**src/rtl/riscv_mem_arbiter.sv**
```systemverilog
// riscv_mem_arbiter
//
// Purpose: lets the instruction-fetch requester and the load/store requester
// share one single-ported, pipelined memory. Load/store wins a conflict unless
// the fetch has already lost STARVE_MAX consecutive cycles. At most one access
// is issued per cycle. An owner pipeline, MEM_LAT entries deep, routes each
// read response back to the requester that issued the read.
//
// Parameters:
//   MEM_LAT     memory read latency in cycles, legal 1..4
//   STARVE_MAX  consecutive lost cycles before a fetch is forced through, 1..15
//
// Ports:
//   clk, x_reset                 clock and synchronous active-high reset
//   if_req/if_addr               fetch request and byte address
//   if_gnt                       fetch accepted this cycle
//   if_rvalid/if_rdata           fetch response (data is zero when not valid)
//   ls_req/ls_we/ls_addr         load/store request, 1 = store
//   ls_wdata/ls_be               store data and byte enables
//   ls_gnt                       load/store accepted this cycle
//   ls_rvalid/ls_rdata           load response (never pulses for stores)
//   mem_en/mem_we/mem_addr       memory access issued this cycle
//   mem_wdata/mem_be             memory write data and byte enables
//   mem_rdata                    memory read data, MEM_LAT cycles after issue
module riscv_mem_arbiter #(
    parameter int MEM_LAT    = 1,
    parameter int STARVE_MAX = 4
) (
    input  logic        clk,
    input  logic        x_reset,

    input  logic        if_req,
    input  logic [31:0] if_addr,
    output logic        if_gnt,
    output logic        if_rvalid,
    output logic [31:0] if_rdata,

    input  logic        ls_req,
    input  logic        ls_we,
    input  logic [31:0] ls_addr,
    input  logic [31:0] ls_wdata,
    input  logic [3:0]  ls_be,
    output logic        ls_gnt,
    output logic        ls_rvalid,
    output logic [31:0] ls_rdata,

    output logic        mem_en,
    output logic        mem_we,
    output logic [31:0] mem_addr,
    output logic [31:0] mem_wdata,
    output logic [3:0]  mem_be,
    input  logic [31:0] mem_rdata
);

    localparam logic [3:0] STARVE_LIM = 4'(STARVE_MAX);

    typedef enum logic {
        OWNER_IF = 1'b0,
        OWNER_LS = 1'b1
    } owner_e;

    logic [3:0]         starve_cnt;
    logic               force_if;
    logic               read_issue;
    owner_e             issue_owner;
    logic [MEM_LAT-1:0] pipe_valid;
    owner_e             pipe_owner [MEM_LAT];
    logic               tail_valid;

    // Arbitration. A fetch that has lost STARVE_MAX cycles in a row overrides
    // the load/store default priority. Reset suppresses every grant.
    always_comb begin
        force_if = (starve_cnt == STARVE_LIM);
        if_gnt   = 1'b0;
        ls_gnt   = 1'b0;
        if (!x_reset) begin
            if (if_req && (!ls_req || force_if)) begin
                if_gnt = 1'b1;
            end else if (ls_req) begin
                ls_gnt = 1'b1;
            end
        end
    end

    // Memory port mux. Fetches are always reads; write data and byte enables
    // are only passed through for stores so reads present a clean zero.
    always_comb begin
        mem_en    = if_gnt | ls_gnt;
        mem_we    = 1'b0;
        mem_addr  = '0;
        mem_wdata = '0;
        mem_be    = 4'b0000;
        if (ls_gnt) begin
            mem_we   = ls_we;
            mem_addr = ls_addr;
            if (ls_we) begin
                mem_wdata = ls_wdata;
                mem_be    = ls_be;
            end
        end else if (if_gnt) begin
            mem_addr = if_addr;
        end
        read_issue  = mem_en & ~mem_we;
        issue_owner = ls_gnt ? OWNER_LS : OWNER_IF;
    end

    // Counts consecutive cycles a pending fetch was refused. Any cycle where
    // the fetch is granted or not requesting starts the count over.
    always_ff @(posedge clk) begin
        if (x_reset) begin
            starve_cnt <= '0;
        end else if (if_req && !if_gnt) begin
            if (starve_cnt != STARVE_LIM) begin
                starve_cnt <= starve_cnt + 4'd1;
            end
        end else begin
            starve_cnt <= '0;
        end
    end

    // Owner pipeline: entry 0 captures the read issued this cycle, and the
    // tail entry lines up with mem_rdata MEM_LAT cycles later. Writes and idle
    // cycles push an invalid entry so the shift is unconditional.
    always_ff @(posedge clk) begin
        if (x_reset) begin
            pipe_valid <= '0;
            for (int i = 0; i < MEM_LAT; i++) begin
                pipe_owner[i] <= OWNER_IF;
            end
        end else begin
            pipe_valid[0] <= read_issue;
            pipe_owner[0] <= issue_owner;
            for (int i = 1; i < MEM_LAT; i++) begin
                pipe_valid[i] <= pipe_valid[i-1];
                pipe_owner[i] <= pipe_owner[i-1];
            end
        end
    end

    // Response steering. Gating with x_reset drops a response that would
    // otherwise land in the reset cycle itself.
    always_comb begin
        tail_valid = pipe_valid[MEM_LAT-1] & ~x_reset;
        if_rvalid  = tail_valid && (pipe_owner[MEM_LAT-1] == OWNER_IF);
        ls_rvalid  = tail_valid && (pipe_owner[MEM_LAT-1] == OWNER_LS);
        if_rdata   = if_rvalid ? mem_rdata : '0;
        ls_rdata   = ls_rvalid ? mem_rdata : '0;
    end

endmodule

```
**config.mk**
```make
export PLATFORM = asap7
export DESIGN_NAME = riscv_mem_arbiter
export DESIGN_NICKNAME = d
export VERILOG_FILES = /design/src/rtl/riscv_mem_arbiter.sv
export SDC_FILE = /design/constraint.sdc
export NUM_CORES = 1
export LEC_CHECK = 0
export BUFFER_PORTS_ARGS = -buffer_cell BUFx2_ASAP7_75t_R
export CAP_MARGIN = 5
export CORE_MARGIN = 2
export CORE_UTILIZATION = 31
export CORNER = TC
export DETAILED_ROUTE_END_ITERATION = 8
export HOLD_SLACK_MARGIN = 2.0
export PLACE_DENSITY = 0.87
export SLEW_MARGIN = 40
export SYNTH_ARGS = -nofsm -noshare
export SYNTH_HDL_FRONTEND = slang
export SYNTH_SLANG_ARGS = --single-unit
```
**constraint.sdc**
```tcl
# times in ps, capacitances in fF
create_clock -name clk -period 270 [get_ports clk]
set_clock_uncertainty 5 [all_clocks]
set_input_delay 13.5 -clock clk [delete_from_list [all_inputs] [get_ports clk]]
set_output_delay 13.5 -clock clk [all_outputs]
set_load 3 [all_outputs]
```
**asap7_excerpts/config.mk**
```make
# From asap7/config.mk (excerpt)
# The design's config.mk overrides what is set with ?=.
export DONT_USE_CELLS          = *x1p*_ASAP7* *xp*_ASAP7*
export DONT_USE_CELLS          += SDF* ICG*
export IO_PLACER_H             ?= M4
export IO_PLACER_V             ?= M5
export PLACE_DENSITY ?= 0.60
export MIN_ROUTING_LAYER       ?= M2
export MIN_CLK_ROUTING_LAYER   ?= M4
export MAX_ROUTING_LAYER       ?= M7
```
**asap7_excerpts/tech.lef**
```lef
# From asap7/lef/asap7_tech_1x_201209.lef (excerpt)
LAYER M1
  TYPE ROUTING ;
  DIRECTION VERTICAL ;
  PITCH 0.036 ;
  WIDTH 0.018 ;
END M1
LAYER M2
  TYPE ROUTING ;
  DIRECTION HORIZONTAL ;
  WIDTH 0.018 ;
  PITCH 0.045 0.036 ;
END M2
LAYER M3
  TYPE ROUTING ;
  DIRECTION VERTICAL ;
  PITCH 0.036 ;
  WIDTH 0.018 ;
END M3
LAYER M4
  TYPE ROUTING ;
  DIRECTION HORIZONTAL ;
  PITCH 0.048 ;
  WIDTH 0.024 ;
END M4
LAYER M5
  TYPE ROUTING ;
  DIRECTION VERTICAL ;
  PITCH 0.048 ;
  WIDTH 0.024 ;
END M5
LAYER M6
  TYPE ROUTING ;
  DIRECTION HORIZONTAL ;
  PITCH 0.064 ;
  WIDTH 0.032 ;
END M6
LAYER M7
  TYPE ROUTING ;
  DIRECTION VERTICAL ;
  PITCH 0.064 ;
  WIDTH 0.032 ;
  TYPE ROUTING ;
  DIRECTION VERTICAL ;
END M7
# From asap7/lef/asap7sc7p5t_28_R_1x_220121a.lef (excerpt)
SITE asap7sc7p5t
  CLASS CORE ;
  SIZE 0.054 BY 0.270 ;
END asap7sc7p5t
```
**asap7_excerpts/setRC.tcl**
```tcl
# From asap7/setRC.tcl (excerpt)
# Resistance in kohm and capacitance in fF, per um of wire. Final timing uses extracted values instead.
set_layer_rc -layer M2 -resistance 4.62311E-02 -capacitance 1.84542E-01
set_layer_rc -layer M3 -resistance 3.63251E-02 -capacitance 1.53955E-01
set_layer_rc -layer M4 -resistance 2.03083E-02 -capacitance 1.89434E-01
set_layer_rc -layer M5 -resistance 1.93005E-02 -capacitance 1.71593E-01
set_layer_rc -layer M6 -resistance 1.18619E-02 -capacitance 1.76146E-01
set_layer_rc -layer M7 -resistance 1.25311E-02 -capacitance 1.47030E-01
set_wire_rc -signal -resistance 3.23151E-02 -capacitance 1.73323E-01
set_wire_rc -clock -resistance 5.13971E-02 -capacitance 1.44549E-01
```
**asap7_excerpts/cells.lib**
```liberty
/* Parts of the Liberty data used for synthesis and timing (excerpt, values as in the source). It
   holds, for a selection of cell families, the type with the most total area after synthesis of the
   first run. It also covers part of the worst setup path after layout of the first run. Delay
   tables are given for some arcs of that path, cut to the rows and columns near its slews and
   loads. Where several tables fit an arc's edges, the slowest sets its delay; tables that set no
   delay on this path are left out. The other tables are samples, cut to their first index points.
   Units and nominal conditions, the same in each file, are given once. Everything else is left out.
   */
/* asap7/lib/NLDM/asap7sc7p5t_AO_RVT_TT_nldm_211120.lib.gz */
library (asap7sc7p5t_AO_RVT_TT_nldm_211120) {
  delay_model : table_lookup;
  capacitive_load_unit (1,ff);
  leakage_power_unit : "1pW";
  time_unit : "1ps";
  voltage_unit : "1V";
  input_threshold_pct_fall : 50;
  input_threshold_pct_rise : 50;
  nom_temperature : 25;
  nom_voltage : 0.7;
  output_threshold_pct_fall : 50;
  output_threshold_pct_rise : 50;
  slew_lower_threshold_pct_fall : 10;
  slew_lower_threshold_pct_rise : 10;
  slew_upper_threshold_pct_fall : 90;
  slew_upper_threshold_pct_rise : 90;
  operating_conditions (PVT_0P7V_25C) {
    process : 1;
    temperature : 25;
    voltage : 0.7;
  }
  lu_table_template (delay_template_7x7_x1) {
    variable_1 : input_net_transition;
    variable_2 : total_output_net_capacitance;
  }
  cell (AO33x2_ASAP7_75t_R) {
    area : 0.1458;
    leakage_power () {
      value : 179.423;
    }
    pin (Y) {
      direction : output;
      function : "(A1 * A2 * A3) + (B1 * B2 * B3)";
      timing () {
        related_pin : "A3";
        timing_sense : positive_unate;
        timing_type : combinational;
        when : "(A1 * A2 * B1 * B2 * !B3)";
        cell_fall (delay_template_7x7_x1) {
          index_1 ("10, 20, 40");
          index_2 ("1.44, 2.88");
          values ( \
            "43.3666, 47.6251", \
            "46.0806, 50.3445", \
            "51.2942, 55.5484" \
          );
        }
      }
    }
    pin (A1) {
      direction : input;
      capacitance : 0.492687;
    }
    pin (A2) {
      direction : input;
      capacitance : 0.428966;
    }
    pin (A3) {
      direction : input;
      capacitance : 0.462165;
    }
    pin (B1) {
      direction : input;
      capacitance : 0.525446;
    }
    pin (B2) {
      direction : input;
      capacitance : 0.467888;
    }
    pin (B3) {
      direction : input;
      capacitance : 0.489034;
    }
  }
}
/* asap7/lib/NLDM/asap7sc7p5t_INVBUF_RVT_TT_nldm_220122.lib.gz */
library (asap7sc7p5t_INVBUF_RVT_TT_nldm_211120) {
  lu_table_template (delay_template_7x7_x1) {
    variable_1 : input_net_transition;
    variable_2 : total_output_net_capacitance;
  }
  cell (BUFx2_ASAP7_75t_R) {
    area : 0.0729;
    leakage_power () {
      value : 136.426;
    }
    pin (Y) {
      direction : output;
      function : "A";
      timing () {
        related_pin : "A";
        timing_sense : positive_unate;
        timing_type : combinational;
        cell_fall (delay_template_7x7_x1) {
          index_1 ("10, 20");
          index_2 ("2.88, 5.76, 11.52");
          values ( \
            "23.2247, 28.4881, 38.1668", \
            "26.8191, 32.0155, 41.7962" \
          );
        }
      }
    }
    pin (A) {
      direction : input;
      capacitance : 0.534279;
    }
  }
}
/* asap7/lib/NLDM/asap7sc7p5t_SEQ_RVT_TT_nldm_220123.lib */
library (asap7sc7p5t_SEQ_RVT_TT_nldm_220123) {
  lu_table_template (delay_template_7x7) {
    variable_1 : input_net_transition;
    variable_2 : total_output_net_capacitance;
  }
  cell (DFFHQNx1_ASAP7_75t_R) {
    area : 0.2916;
    leakage_power () {
      value : 229.737;
    }
    pin (QN) {
      direction : output;
      function : "IQN";
      timing () {
        related_pin : "CLK";
        timing_sense : non_unate;
        timing_type : rising_edge;
        cell_rise (delay_template_7x7) {
          index_1 ("10, 20");
          index_2 ("0.72, 1.44, 2.88");
          values ( \
            "48.6113, 53.4897, 61.4278", \
            "51.8696, 56.7494, 64.6866" \
          );
        }
      }
    }
    pin (CLK) {
      direction : input;
      capacitance : 0.474736;
    }
    pin (D) {
      direction : input;
      capacitance : 0.558822;
    }
    ff (IQN,IQNN) {
      clocked_on : "CLK";
      next_state : "!D";
    }
  }
}
/* asap7/lib/NLDM/asap7sc7p5t_SIMPLE_RVT_TT_nldm_211120.lib.gz */
library (asap7sc7p5t_SIMPLE_RVT_TT_nldm_211120) {
  lu_table_template (delay_template_7x7_x1) {
    variable_1 : input_net_transition;
    variable_2 : total_output_net_capacitance;
  }
  power_lut_template (power_template_7x7_x1) {
    variable_1 : input_transition_time;
    variable_2 : total_output_net_capacitance;
  }
  cell (AND2x2_ASAP7_75t_R) {
    area : 0.08748;
    leakage_power () {
      value : 149.786;
    }
    pin (Y) {
      direction : output;
      function : "(A * B)";
      internal_power () {
        related_pin : "B";
        rise_power (power_template_7x7_x1) {
          index_1 ("5, 10, 20");
          index_2 ("1.44, 2.88");
          values ( \
            "0.175097, 0.183024", \
            "0.171715, 0.179555", \
            "0.165623, 0.170173" \
          );
        }
      }
    }
    pin (A) {
      direction : input;
      capacitance : 0.483326;
    }
    pin (B) {
      direction : input;
      capacitance : 0.526322;
    }
  }
  cell (NAND3x1_ASAP7_75t_R) {
    area : 0.16038;
    pin (Y) {
      direction : output;
      function : "(!A) + (!B) + (!C)";
      timing () {
        related_pin : "A";
        timing_sense : negative_unate;
        timing_type : combinational;
        cell_fall (delay_template_7x7_x1) {
          index_1 ("20, 40");
          index_2 ("0.72, 1.44");
          values ( \
            "10.548, 13.2876", \
            "13.0771, 16.8545" \
          );
        }
      }
    }
    pin (A) {
      direction : input;
      capacitance : 1.29358;
    }
    pin (B) {
      direction : input;
      capacitance : 1.26033;
    }
    pin (C) {
      direction : input;
      capacitance : 1.208;
    }
  }
  cell (OR3x2_ASAP7_75t_R) {
    area : 0.10206;
    pin (Y) {
      direction : output;
      function : "(A) + (B) + (C)";
      timing () {
        related_pin : "C";
        timing_sense : positive_unate;
        timing_type : combinational;
        cell_fall (delay_template_7x7_x1) {
          index_1 ("5, 10, 20, 40");
          index_2 ("2.88, 5.76, 11.52");
          values ( \
            "39.1877, 45.799, 56.8547", \
            "40.3225, 46.9183, 57.9874", \
            "42.3487, 48.9779, 60.0371", \
            "46.2295, 52.843, 63.8436" \
          );
        }
      }
    }
    pin (A) {
      direction : input;
      capacitance : 0.59146;
    }
    pin (B) {
      direction : input;
      capacitance : 0.551112;
    }
    pin (C) {
      direction : input;
      capacitance : 0.58047;
    }
  }
}
```
* The excerpt's cells in the synthesized netlist of the first run *
instances and area
  cell type         count  area (sq um)
  AND2x2            69     6.036
  AO33x2            32     4.666
  BUFx2             24     1.750
  DFFHQNx1          6      1.750
  NAND3x1           1      0.160
  OR3x2             1      0.102
  other types (12)  63     6.386
  total             196    20.849

* Worst setup path after layout of the first run, arc by arc *
With extracted wires. A load is pins plus wire; the timer also models wire resistance, so a delay can differ from the table's value at that load.

launch
  kind = register to output
  launch clock arrival = 35.6 ps

arcs
  cell type  timing arc  edge in and out  wire delay to the input (ps)  input slew (ps)  fanout  load capacitance (fF)  arc delay (ps)  arrival at the output (ps)
  DFFHQNx1   CLK to QN   rise to rise     0.0                           11.6             2       2.31                   58.8            94.3
  NAND3x1    A to Y      rise to fall     0.2                           32.7             2       1.40                   15.3            109.8
  OR3x2      C to Y      fall to fall     0.1                           19.1             3       4.39                   45.4            155.3
  BUFx3      A to Y      fall to fall     0.4                           25.9             15      8.94                   32.9            188.6
  AO33x2     A3 to Y     fall to fall     1.5                           26.6             1       0.61                   45.3            235.4
  BUFx2      A to Y      fall to fall     0.0                           14.6             1       3.82                   26.3            261.8

at the end point
  data arrival time = 262.3 ps
  required time = 251.5 ps
  slack = -10.8 ps

==> results of run 1 <==
synthesized netlist by cell type (all sizes together):
master / n
DFFHQN: 6
AO32: 1
OA21: 1
INV: 5
OAI21: 2
AO33: 32
XOR2: 2
AND3: 6
BUF: 31
NAND3: 1
AND2: 69
AND4: 37
OR2: 1
OR3: 2
registers in the layout, indices dropped and copies added (netlist names):
name / count
starve_cnt: 4
pipe_valid: 1
pipe_owner: 1
layer usage:
layer	up-vias	wire (µm)	track usage (%)
M1	1293	-	-
M2	1599	406	17.46
M3	414	503	17.35
M4	111	396	13.97
M5	2	142	6.023
M6	0	0	0
M7	-	0	0
logic make-up (layout without fill, tap and decap cells):
| family | after synthesis | after routing | synth area share, % |
|---|---|---|---|
| AOI/OAI and AO/OA | 36 | 36 | 24.55 |
| xor gates and xnor gates | 2 | 2 | 1.538 |
| buffers and inverters | 36 | 298 | 13.22 |
| DFF | 6 | 6 | 8.392 |
| and+or+nand+nor | 116 | 116 | 52.31 |
power groups by stage:
stage                     combinational (mW)  clock, mW  sequential, mW
after floorplan                       0.0574          0          0.0285
after global placement                 0.116          0          0.0283
after detailed placement               0.117          0          0.0283
after CTS                              0.121     0.0204          0.0277
after global routing                   0.129     0.0212          0.0276
final                                  0.124     0.0202          0.0276
per-stage QoR:
stage	cell area [µm²]	setup WS, ps	cells
after global routing	43.00	-15.91	516
after floorplan	20.85	38.95	196
after global placement	41.32	28.95	509
final	43.00	-10.84	516
after CTS	42.38	-8.548	515
after detailed placement	41.32	27.43	509
area by class of cell:
cell class / instances / area share, %
Inverter: 5 / 0.5086
Multi-Input combinational cell: 154 / 38.01
Timing Repair Buffer: 290 / 52.97
Clock buffer: 3 / 0.5086
Sequential cell: 6 / 4.069
Tap cell: 58 / 3.934
path summary, 6_finish.rpt:
path,startpoint,endpoint
max,starve_cnt[3]$_SDFFE_PP0P_,mem_addr[16]
min,ls_req,starve_cnt[1]$_SDFFE_PP0P_
max reg2reg,starve_cnt[3]$_SDFFE_PP0P_,pipe_valid$_SDFF_PP0_
min reg2reg,starve_cnt[0]$_SDFFE_PP0P_,starve_cnt[0]$_SDFFE_PP0P_
critical path, delay by kind of cell (launching register included):
family	cells	cell delay, ps
buffers and inverters	2	59
AO/OA/AOI/OAI	1	45
AND/OR/NAND/NOR	2	61
flip-flops	1	59
timing repair:
action	4_1_cts	5_1_grt
endpoints found under the hold margin	2	0
resized for setup	19	11
cloned	0	1
hold buffers	1	0
setup buffers	2	0
endpoints found under the setup margin	32	33
==> out/metrics.cfg, run 1 <==
[worst_setup_path]
critPathCaptureType = output port
cp-start-kind = flop
critical_path_class = flop to output port
critical_path_arrival_ps = 262
reg2reg_depth = 4
path_cells = NAND3x1, OR3x2, BUFx3, AO33x2, BUFx2
slowest_stage = DFFHQNx1
ff2ff_setup_slack_ps = 73
critPathMaxStageDelay_ps = 59
required_ps = 252
crit_fanout = 15

[yosys]
synthCells = 196
synthTopCellsByArea = AND2x2 (29%), AO33x2 (22%), AND4x1 (14%), BUFx2 (8.4%), DFFHQNx1 (8.4%)
yosys.area.top_type = AND2x2
syn_nets = 333
yosysWarnings = 1
synthesis.area_um2 = 20.85
ys_types = 18
ys_seq_area_share_pct = 8.392
synth-seq-cells = 6
avgSynthCellArea_um2 = 0.1064
synth.top_cell.area_share_pct = 28.95

[grt]
grt_pass1_vias = 3238
grt.total_usage_pct = 10.86
grt_pass1_wl_mm = 2.009
grt.overflow.total = 0
grt_start_max_net_pins = 40

[timing]
setup_ws_ps = -10.84
max_slew.worst_pin.slew_ps = 136.9
setup_tns_ps = -199.1
rsz0062_at_grt = yes
report.final.slew_viol_count = 0
period_minus_slack_ps = 280.8
maxSlewHeadroom_pct = 57.22
whs_ps = 15.29
setup_viol = 31
period_share_pct = 104.0
hold_viol = 0
max_freq_mhz = 3561

[route]
vias = 3419
antenna_left = 0
drc = 0
dr.first_iter.drc_count = 137
vias_per_cell = 6.626
firstDrtPassIters = 4
wl_mm = 1.449
detail_route.wl_per_cell_um = 2.808

[power_and_ir_drop]
power_frac_seq_pct = 16.1
p_per_area_mw_per_mm2 = 4002
peakVddDrop_mv = 1.233
p_switching_mw = 0.06622
leakage_nw = 50.95
finalPower_mw = 0.1721
p_comb_share_pct = 72.2
clockPowerShare_pct = 11.7
internal_power_mw = 0.1058
power_switching_share_pct = 38.48

[clock_tree]
root_buffer = BUFx2
clk_latency_ps = 36
cts_made_buffers = 3
cts.reportedPaths.clkPinSlew_ps = 12
cts.sinks = 6
cts_buffer_depth = 2
htreeDepth = 1
tritoncts = done

[placement]
gp_congestion = 0.6535
io_buffer_count = 274
dpl.hpwl_mm = 1.251

[worst_hold_path]
hold_depth = 3
worstHoldPathType = input pin to flop

[finish]
drive_above_1_share_pct = 89.08
seqCellArea_um2 = 1.750
layout_common_cells = BUFx2 (265), AND2x2 (69), AO33x2 (32), AND4x1 (28), BUFx6f (18)
multi_input_area_um2 = 16.34
final_common_cell = BUFx2
area_growth_pct = 106.2
n_antenna_cell = 0
final_core_util_pct = 67.79
finalNetCount = 597
fillers = 342

[run]
max-cap-violations = 0

[floorplanning]
core_area_um2 = 63.42
die-width_um = 12.20
dieArea_um2 = 148.8
rows = 29
start_util_pct = 32.87
io-pin-count = 275
die_h_um = 12.20

[run_status]
violations = negative setup slack
status = complete, but fails checks

Power figures use the tool's default switching activity.
==> run 2: changes to the inputs <==
==> constraint.sdc (replaced) <==
# times in ps, capacitances in fF
create_clock -name clk -period 300 [get_ports clk]
set_clock_uncertainty 5 [all_clocks]
set_input_delay 15 -clock clk [delete_from_list [all_inputs] [get_ports clk]]
set_output_delay 15 -clock clk [all_outputs]
set_load 3 [all_outputs]
==> run 2 against run 1 <==
Against the previous run: the flow still finishes with violations (negative setup slack); setup slack improved by 10 ps; final cell count fell by 0.97%; first-iteration DRC count fell by 4.4%; count of clock-buffer cells in the layout unchanged; global-route usage fell by 0.22 points; critical path depth is the same; clock power is 9.9% lower; critical path type unchanged; largest power group unchanged.
==> out/metrics.cfg, run 2 (same netlist as run 1, synthesis figures left out) <==
[run_status]
status = complete, but fails checks
violations = negative setup slack

[worst_setup_path]
slowest_stage = DFFHQNx1
critPathCaptureType = output port
critPathTopFamily = flip-flops
crit_fanout = 49  ; +34
worst-path-buf-inv = 2  ; unchanged
path_cells = NAND3x1, OR3x2, BUFx10, AO33x2, BUFx2
critPathMaxStageDelay_ps = 60  ; about the same
cp-start-kind = flop
critical_path_class = flop to output port
required_ps = 280  ; +29 ps
critical_path_arrival_ps = 281  ; +18 ps

[finish]
drive_above_1_share_pct = 88.96  ; -0.12 points
layout_common_cells = BUFx2 (278), AND2x2 (69), AO33x2 (32), AND4x1 (28), AND4x2 (9)
n_antenna_cell = 0  ; unchanged
area_growth_pct = 98.19
top_register = starve_cnt
final_core_util_pct = 65.15  ; -2.6 points
reg_top3 = starve_cnt x4, pipe_owner x1, pipe_valid x1
instances_no_fill = 511  ; -0.97%
largest_register_ffs = 4  ; unchanged
finalNetCount = 592  ; -0.84%
finalInstanceArea_um2 = 41.32  ; -3.9%
fillers = 368  ; +7.6%
final_common_cell = BUFx2

[floorplanning]
start_util_pct = 32.87  ; unchanged
die-width_um = 12.20  ; unchanged
dieArea_um2 = 148.8  ; unchanged
rows = 29  ; unchanged
io-pin-count = 275  ; unchanged
core_area_um2 = 63.42  ; unchanged
die_h_um = 12.20  ; unchanged

[route]
detail_route.wl_per_cell_um = 2.763  ; -1.6%
antenna_left = 0  ; unchanged
drc = 0  ; unchanged
vias = 3408  ; -0.32%
wl_mm = 1.412  ; -2.6%
firstDrtPassIters = 6  ; +2
dr.first_iter.drc_count = 131  ; -4.4%
vias_per_cell = 6.669  ; +0.65%

[run]
max-cap-violations = 0  ; unchanged

[timing]
period_share_pct = 100.2
setup_ws_ps = -0.5827  ; +10.26 ps
maxSlewHeadroom_pct = 58.77  ; +1.5 points
max_freq_mhz = 3327
setup_tns_ps = -0.5827  ; +198.5 ps
setup_viol = 1  ; -97%
report.final.slew_viol_count = 0  ; unchanged
max_slew.worst_pin.slew_ps = 131.9  ; -4.952 ps
hold_viol = 0  ; unchanged
whs_ps = 15.00  ; -0.2929 ps
period_minus_slack_ps = 300.6

[grt]
grt.overflow.total = 0  ; unchanged
grt_start_max_net_pins = 50  ; +25%
grt_pass1_vias = 3214  ; -0.74%
grt.total_usage_pct = 10.64  ; -0.22 points
grt_pass1_wl_mm = 1.978  ; -1.5%

[power_and_ir_drop]
power_switching_share_pct = 39.28  ; +0.80 points
internal_power_mw = 0.08985  ; -15%
p_comb_share_pct = 70.9  ; -1.3 points
p_per_area_mw_per_mm2 = 3583  ; -10%
leakage_nw = 46.91  ; -7.9%
clockPowerShare_pct = 12.3  ; +0.6 points
finalPower_mw = 0.1481  ; -14%
peakVddDrop_mv = 1.105  ; -10%
p_switching_mw = 0.05817  ; -12%
power_frac_seq_pct = 16.8  ; +0.7 points

[clock_tree]
clk_latency_ps = 36  ; about the same
htreeDepth = 1  ; unchanged
cts.sinks = 6  ; unchanged
cts.reportedPaths.clkPinSlew_ps = 13  ; about the same
tritoncts = done
root_buffer = BUFx2
cts_made_buffers = 3  ; unchanged
cts_buffer_depth = 2  ; unchanged

[placement]
dpl-instance-area_um2 = 40.71  ; -1.5%
preCtsSetupSlack_ps = 32.84  ; +5.410 ps
dpl.cell_count = 504  ; -0.98%
gp_congestion = 0.6348  ; -2.9%
dpl.hpwl_mm = 1.251  ; about the same
io_buffer_count = 274  ; unchanged

[worst_hold_path]
worstHoldPathType = input pin to flop

-- run 2: changes by cell type in the layout (fill, tap and decap cells not counted) --
cell | previous run | this run
BUFx2 | 265 | 278
BUFx3 | 9 | 8
BUFx6f | 18 | 1
BUFx12f | 1 | 0
BUFx10 | 0 | 1
-- run 2: area by class of cell --
cell class                 count  area, µm²  area share (%)
clock buffer                   3     0.2187          0.5293
tap                           58      1.691           4.093
inverter                       5     0.2187          0.5293
multi-input combinational    154      16.34           39.56
sequential                     6      1.750           4.234
timing repair buffer         285      21.10           51.06
-- run 2: worst paths after layout --
path	from	endpoint	slack (ps)	cells past startpoint
setup reg to reg	starve_cnt[1]$_SDFFE_PP0P_	pipe_valid$_SDFF_PP0_	96	4
setup / recovery	starve_cnt[3]$_SDFFE_PP0P_	mem_addr[3]	-0.6	5
hold / removal	ls_req	starve_cnt[3]$_SDFFE_PP0P_	15	3
hold reg to reg	starve_cnt[2]$_SDFFE_PP0P_	starve_cnt[2]$_SDFFE_PP0P_	75	2
-- run 2: repair_timing --
item,in CTS,in global routing
pin swaps,0,2
endpoints found under the setup margin,32,16
gates resized for setup,0,1
hold buffers,1,0
endpoints found under the hold margin,2,0
setup buffers,2,1
-- run 2: worst reg2reg max path, stage delays in order (launching register included) --
cell and delay (ps):
DFFHQNx1 59, NAND3x1 19, OR3x2 40, BUFx3 36, AO32x1 40
-- run 2: layer usage --
| layer | vias to the layer above | track usage (%) | wire length [µm] |
|---|---|---|---|
| M2 | 1556 | 16.42 | 370 |
| M7 | - | 0 | 0 |
| M5 | 2 | 6.868 | 160 |
| M3 | 444 | 16.13 | 475 |
| M1 | 1283 | - | - |
| M6 | 0 | 0 | 0 |
| M4 | 123 | 14.66 | 406 |
-- run 2: power groups by stage --
stage	sequential [mW]	combinational, mW	clock (mW)
after floorplan	0.0256	0.0516	0
after global placement	0.0257	0.103	0
after detailed placement	0.0257	0.104	0
after CTS	0.0248	0.105	0.0188
after global routing	0.0249	0.109	0.0198
final	0.0249	0.105	0.0182
==> run 3: changes to the inputs <==
--- a/config.mk
+++ b/config.mk
@@ -8,11 +8,11 @@
 export BUFFER_PORTS_ARGS = -buffer_cell BUFx2_ASAP7_75t_R
 export CAP_MARGIN = 5
 export CORE_MARGIN = 2
-export CORE_UTILIZATION = 31
+export CORE_UTILIZATION = 33
 export CORNER = TC
 export DETAILED_ROUTE_END_ITERATION = 8
 export HOLD_SLACK_MARGIN = 2.0
-export PLACE_DENSITY = 0.87
+export PLACE_DENSITY = 0.92
 export SLEW_MARGIN = 40
 export SYNTH_ARGS = -nofsm -noshare
 export SYNTH_HDL_FRONTEND = slang
==> constraint.sdc (replaced) <==
# times in ps, capacitances in fF
create_clock -name clk -period 370 [get_ports clk]
set_clock_uncertainty 5 [all_clocks]
set_input_delay 18.5 -clock clk [delete_from_list [all_inputs] [get_ports clk]]
set_output_delay 18.5 -clock clk [all_outputs]
set_load 3 [all_outputs]
==> run 3 against run 2 <==
Against the previous run: the run now ends clean; count of clock-buffer cells in the layout unchanged; core utilization increased by 3.6 points; power decreased by 19%; wire length decreased by 0.14%.
==> out/metrics.cfg, run 3 (same netlist as run 1, synthesis figures left out) <==
[run_status]
status = complete, no violations

[worst_setup_path]
critical_path_arrival_ps = 323  ; +42 ps
critical_path_class = flop to output port
path_cells = NAND3x1, OR3x4, BUFx3, AND4x1, BUFx2
r2r_start = starve_cnt[0]$_SDFFE_PP0P_
cp-start-kind = flop
critPathTopFamily = simple AND/OR/NAND/NOR gates
reg2reg_depth = 4  ; unchanged
worst-path-buf-inv = 2  ; unchanged
required_ps = 347  ; +66 ps
slowest_stage = OR3x4
reg2reg_to = pipe_valid$_SDFF_PP0_
ff2ff_setup_slack_ps = 91  ; -5 ps
critPathMaxStageDelay_ps = 72  ; +12 ps
crit_fanout = 32  ; -35%
critPathCaptureType = output port

[route]
firstDrtPassIters = 4  ; -2
vias = 3396  ; -0.35%
dr.first_iter.drc_count = 95  ; -27%
wl_m4_um = 397  ; -2.2%
vias_per_cell = 6.711  ; +0.63%
m2Wirelength_um = 380  ; +2.7%
wl_m3_um = 473  ; -0.42%
antenna_left = 0  ; unchanged
detail_route.wl_per_cell_um = 2.787  ; +0.85%
drc = 0  ; unchanged
wl_mm = 1.410  ; -0.14%

[floorplanning]
dieArea_um2 = 142.8  ; -4.1%
io-pin-count = 275  ; unchanged
die-width_um = 11.95  ; -2.1%
start_util_pct = 34.98  ; +2.1 points
die_h_um = 11.95  ; -2.1%
rows = 28  ; -3.4%
core_area_um2 = 59.60  ; -6.0%

[placement]
gp_congestion = 0.6248  ; -1.6%
io_buffer_count = 274  ; unchanged
preCtsSetupSlack_ps = 56.25  ; +23.41 ps
dpl.hpwl_mm = 1.240  ; -0.91%

[worst_hold_path]
worstHoldPathType = input pin to flop
hold_start = ls_req
holdPathEnd = starve_cnt[3]$_SDFFE_PP0P_
hold_depth = 3  ; unchanged

[timing]
hold_viol = 0  ; unchanged
max_slew.worst_pin.slew_ps = 129.6  ; -2.287 ps
setup_viol = 0  ; -1
period_share_pct = 93.60
max_freq_mhz = 2887
period_minus_slack_ps = 346.3
setup_tns_ps = 0  ; +0.5827 ps
maxSlewHeadroom_pct = 59.49  ; +0.71 points
report.final.slew_viol_count = 0  ; unchanged
setup_ws_ps = 23.67  ; +24.25 ps
whs_ps = 19.31  ; +4.309 ps
rsz0062_at_grt = no

[run]
max-cap-violations = 0  ; unchanged

[power_and_ir_drop]
p_per_area_mw_per_mm2 = 2929  ; -18%
leakage_nw = 46.13  ; -1.7%
peakVddDrop_mv = 1.145  ; +3.6%

[finish]
seqCellArea_um2 = 1.750  ; unchanged
top_register = starve_cnt
finalNetCount = 589  ; -0.51%
area_growth_pct = 96.65
fillers = 346  ; -6.0%
drive_above_1_share_pct = 88.89  ; about the same
reg_top3 = starve_cnt x4, pipe_owner x1, pipe_valid x1
largest_register_ffs = 4  ; unchanged
n_antenna_cell = 0  ; unchanged
final_common_cell = BUFx2
multi_input_area_um2 = 16.37  ; +0.18%
final_core_util_pct = 68.79  ; +3.6 points
layout_common_cells = BUFx2 (278), AND2x2 (69), AO33x2 (32), AND4x1 (28), AND4x2 (9)

[clock_tree]
tritoncts = done
root_buffer = BUFx2
htreeDepth = 1  ; unchanged
cts.reportedPaths.clkPinSlew_ps = 12  ; about the same
cts_buffer_depth = 2  ; unchanged
cts.sinks = 6  ; unchanged
cts_made_buffers = 3  ; unchanged
clk_latency_ps = 36  ; about the same

[grt]
grt_pass1_vias = 3246  ; +1.0%
grt_pass1_wl_mm = 1.909  ; -3.5%
grt.overflow.total = 0  ; unchanged
grt_start_max_net_pins = 44  ; -12%
grt.total_usage_pct = 10.91  ; +0.27 points

==> run 3: cell types whose count changed in the layout (fill, tap and decap cells not counted), sizes merged <==
| cell | before | now |
|---|---|---|
| BUF | 288 | 285 |
==> run 3: power breakdown <==
part	switching (mW)	total [mW]	internal [mW]
clock	0.00664	0.0148	0.00821
sequential	0.000440	0.0203	0.0199
combinational	0.0401	0.0849	0.0448
total	0.0471	0.120	0.0729
==> run 3: repair_timing <==
item | 4_1_cts | 5_1_grt
endpoints found under the hold margin | 2 | 0
setup buffers | 0 | 0
gates resized for setup | 0 | 1
endpoints found under the setup margin | 0 | 26
hold buffers | 1 | 0
==> run 3: final cells by class <==
type | instances | share of cell area (%)
repair buffers | 282 | 50.75
multi-input cells | 154 | 39.94
flip-flops and latches | 6 | 4.267
well taps | 56 | 3.983
clock buffers | 3 | 0.5334
inverters | 5 | 0.5334
==> run 3: worst max path at each step <==
| stage | start | cells after the start | endpoint |
|---|---|---|---|
| 6_report | starve_cnt[0]$_SDFFE_PP0P_ | 5 | mem_wdata[25] |
| 5_1_grt | starve_cnt[0]$_SDFFE_PP0P_ | 5 | mem_wdata[25] |
| 4_1_cts | starve_cnt[0]$_SDFFE_PP0P_ | 5 | mem_wdata[20] |
| 3_5_place_dp | starve_cnt[0]$_SDFFE_PP0P_ | 5 | mem_wdata[25] |
| 2_1_floorplan | starve_cnt[0]$_SDFFE_PP0P_ | 4 | mem_addr[10] |
| 3_3_place_gp | starve_cnt[0]$_SDFFE_PP0P_ | 5 | mem_wdata[30] |
==> run 3: routing by layer <==
layer  vias to the layer above  part of all wire (%)  GRT usage [%]
M5                           0                    11          6.751
M4                         105                    28          13.06
M3                         460                    34          17.19
M1                        1277                     -              -
M7                           -                     0              0
M2                        1554                    27          18.15
M6                           0                     0              0
==> run 3: worst register-to-register path, stage delays in order (launching register included) <==
cell	delay, ps
DFFHQNx1	71
NAND3x1	23
OR3x4	72
BUFx3	59
AO32x1	44
==> run 3: per-stage QoR <==
step | instances | power [mW] | instance area [µm²]
3_5_place_dp | 500 | 0.1049 | 40.42
6_report | 506 | 0.1201 | 41.00
5_1_grt | 506 | 0.1249 | 41.00
2_1_floorplan | 196 | 0.06265 | 20.85
3_3_place_gp | 500 | 0.1039 | 40.42
4_1_cts | 504 | 0.1201 | 40.71
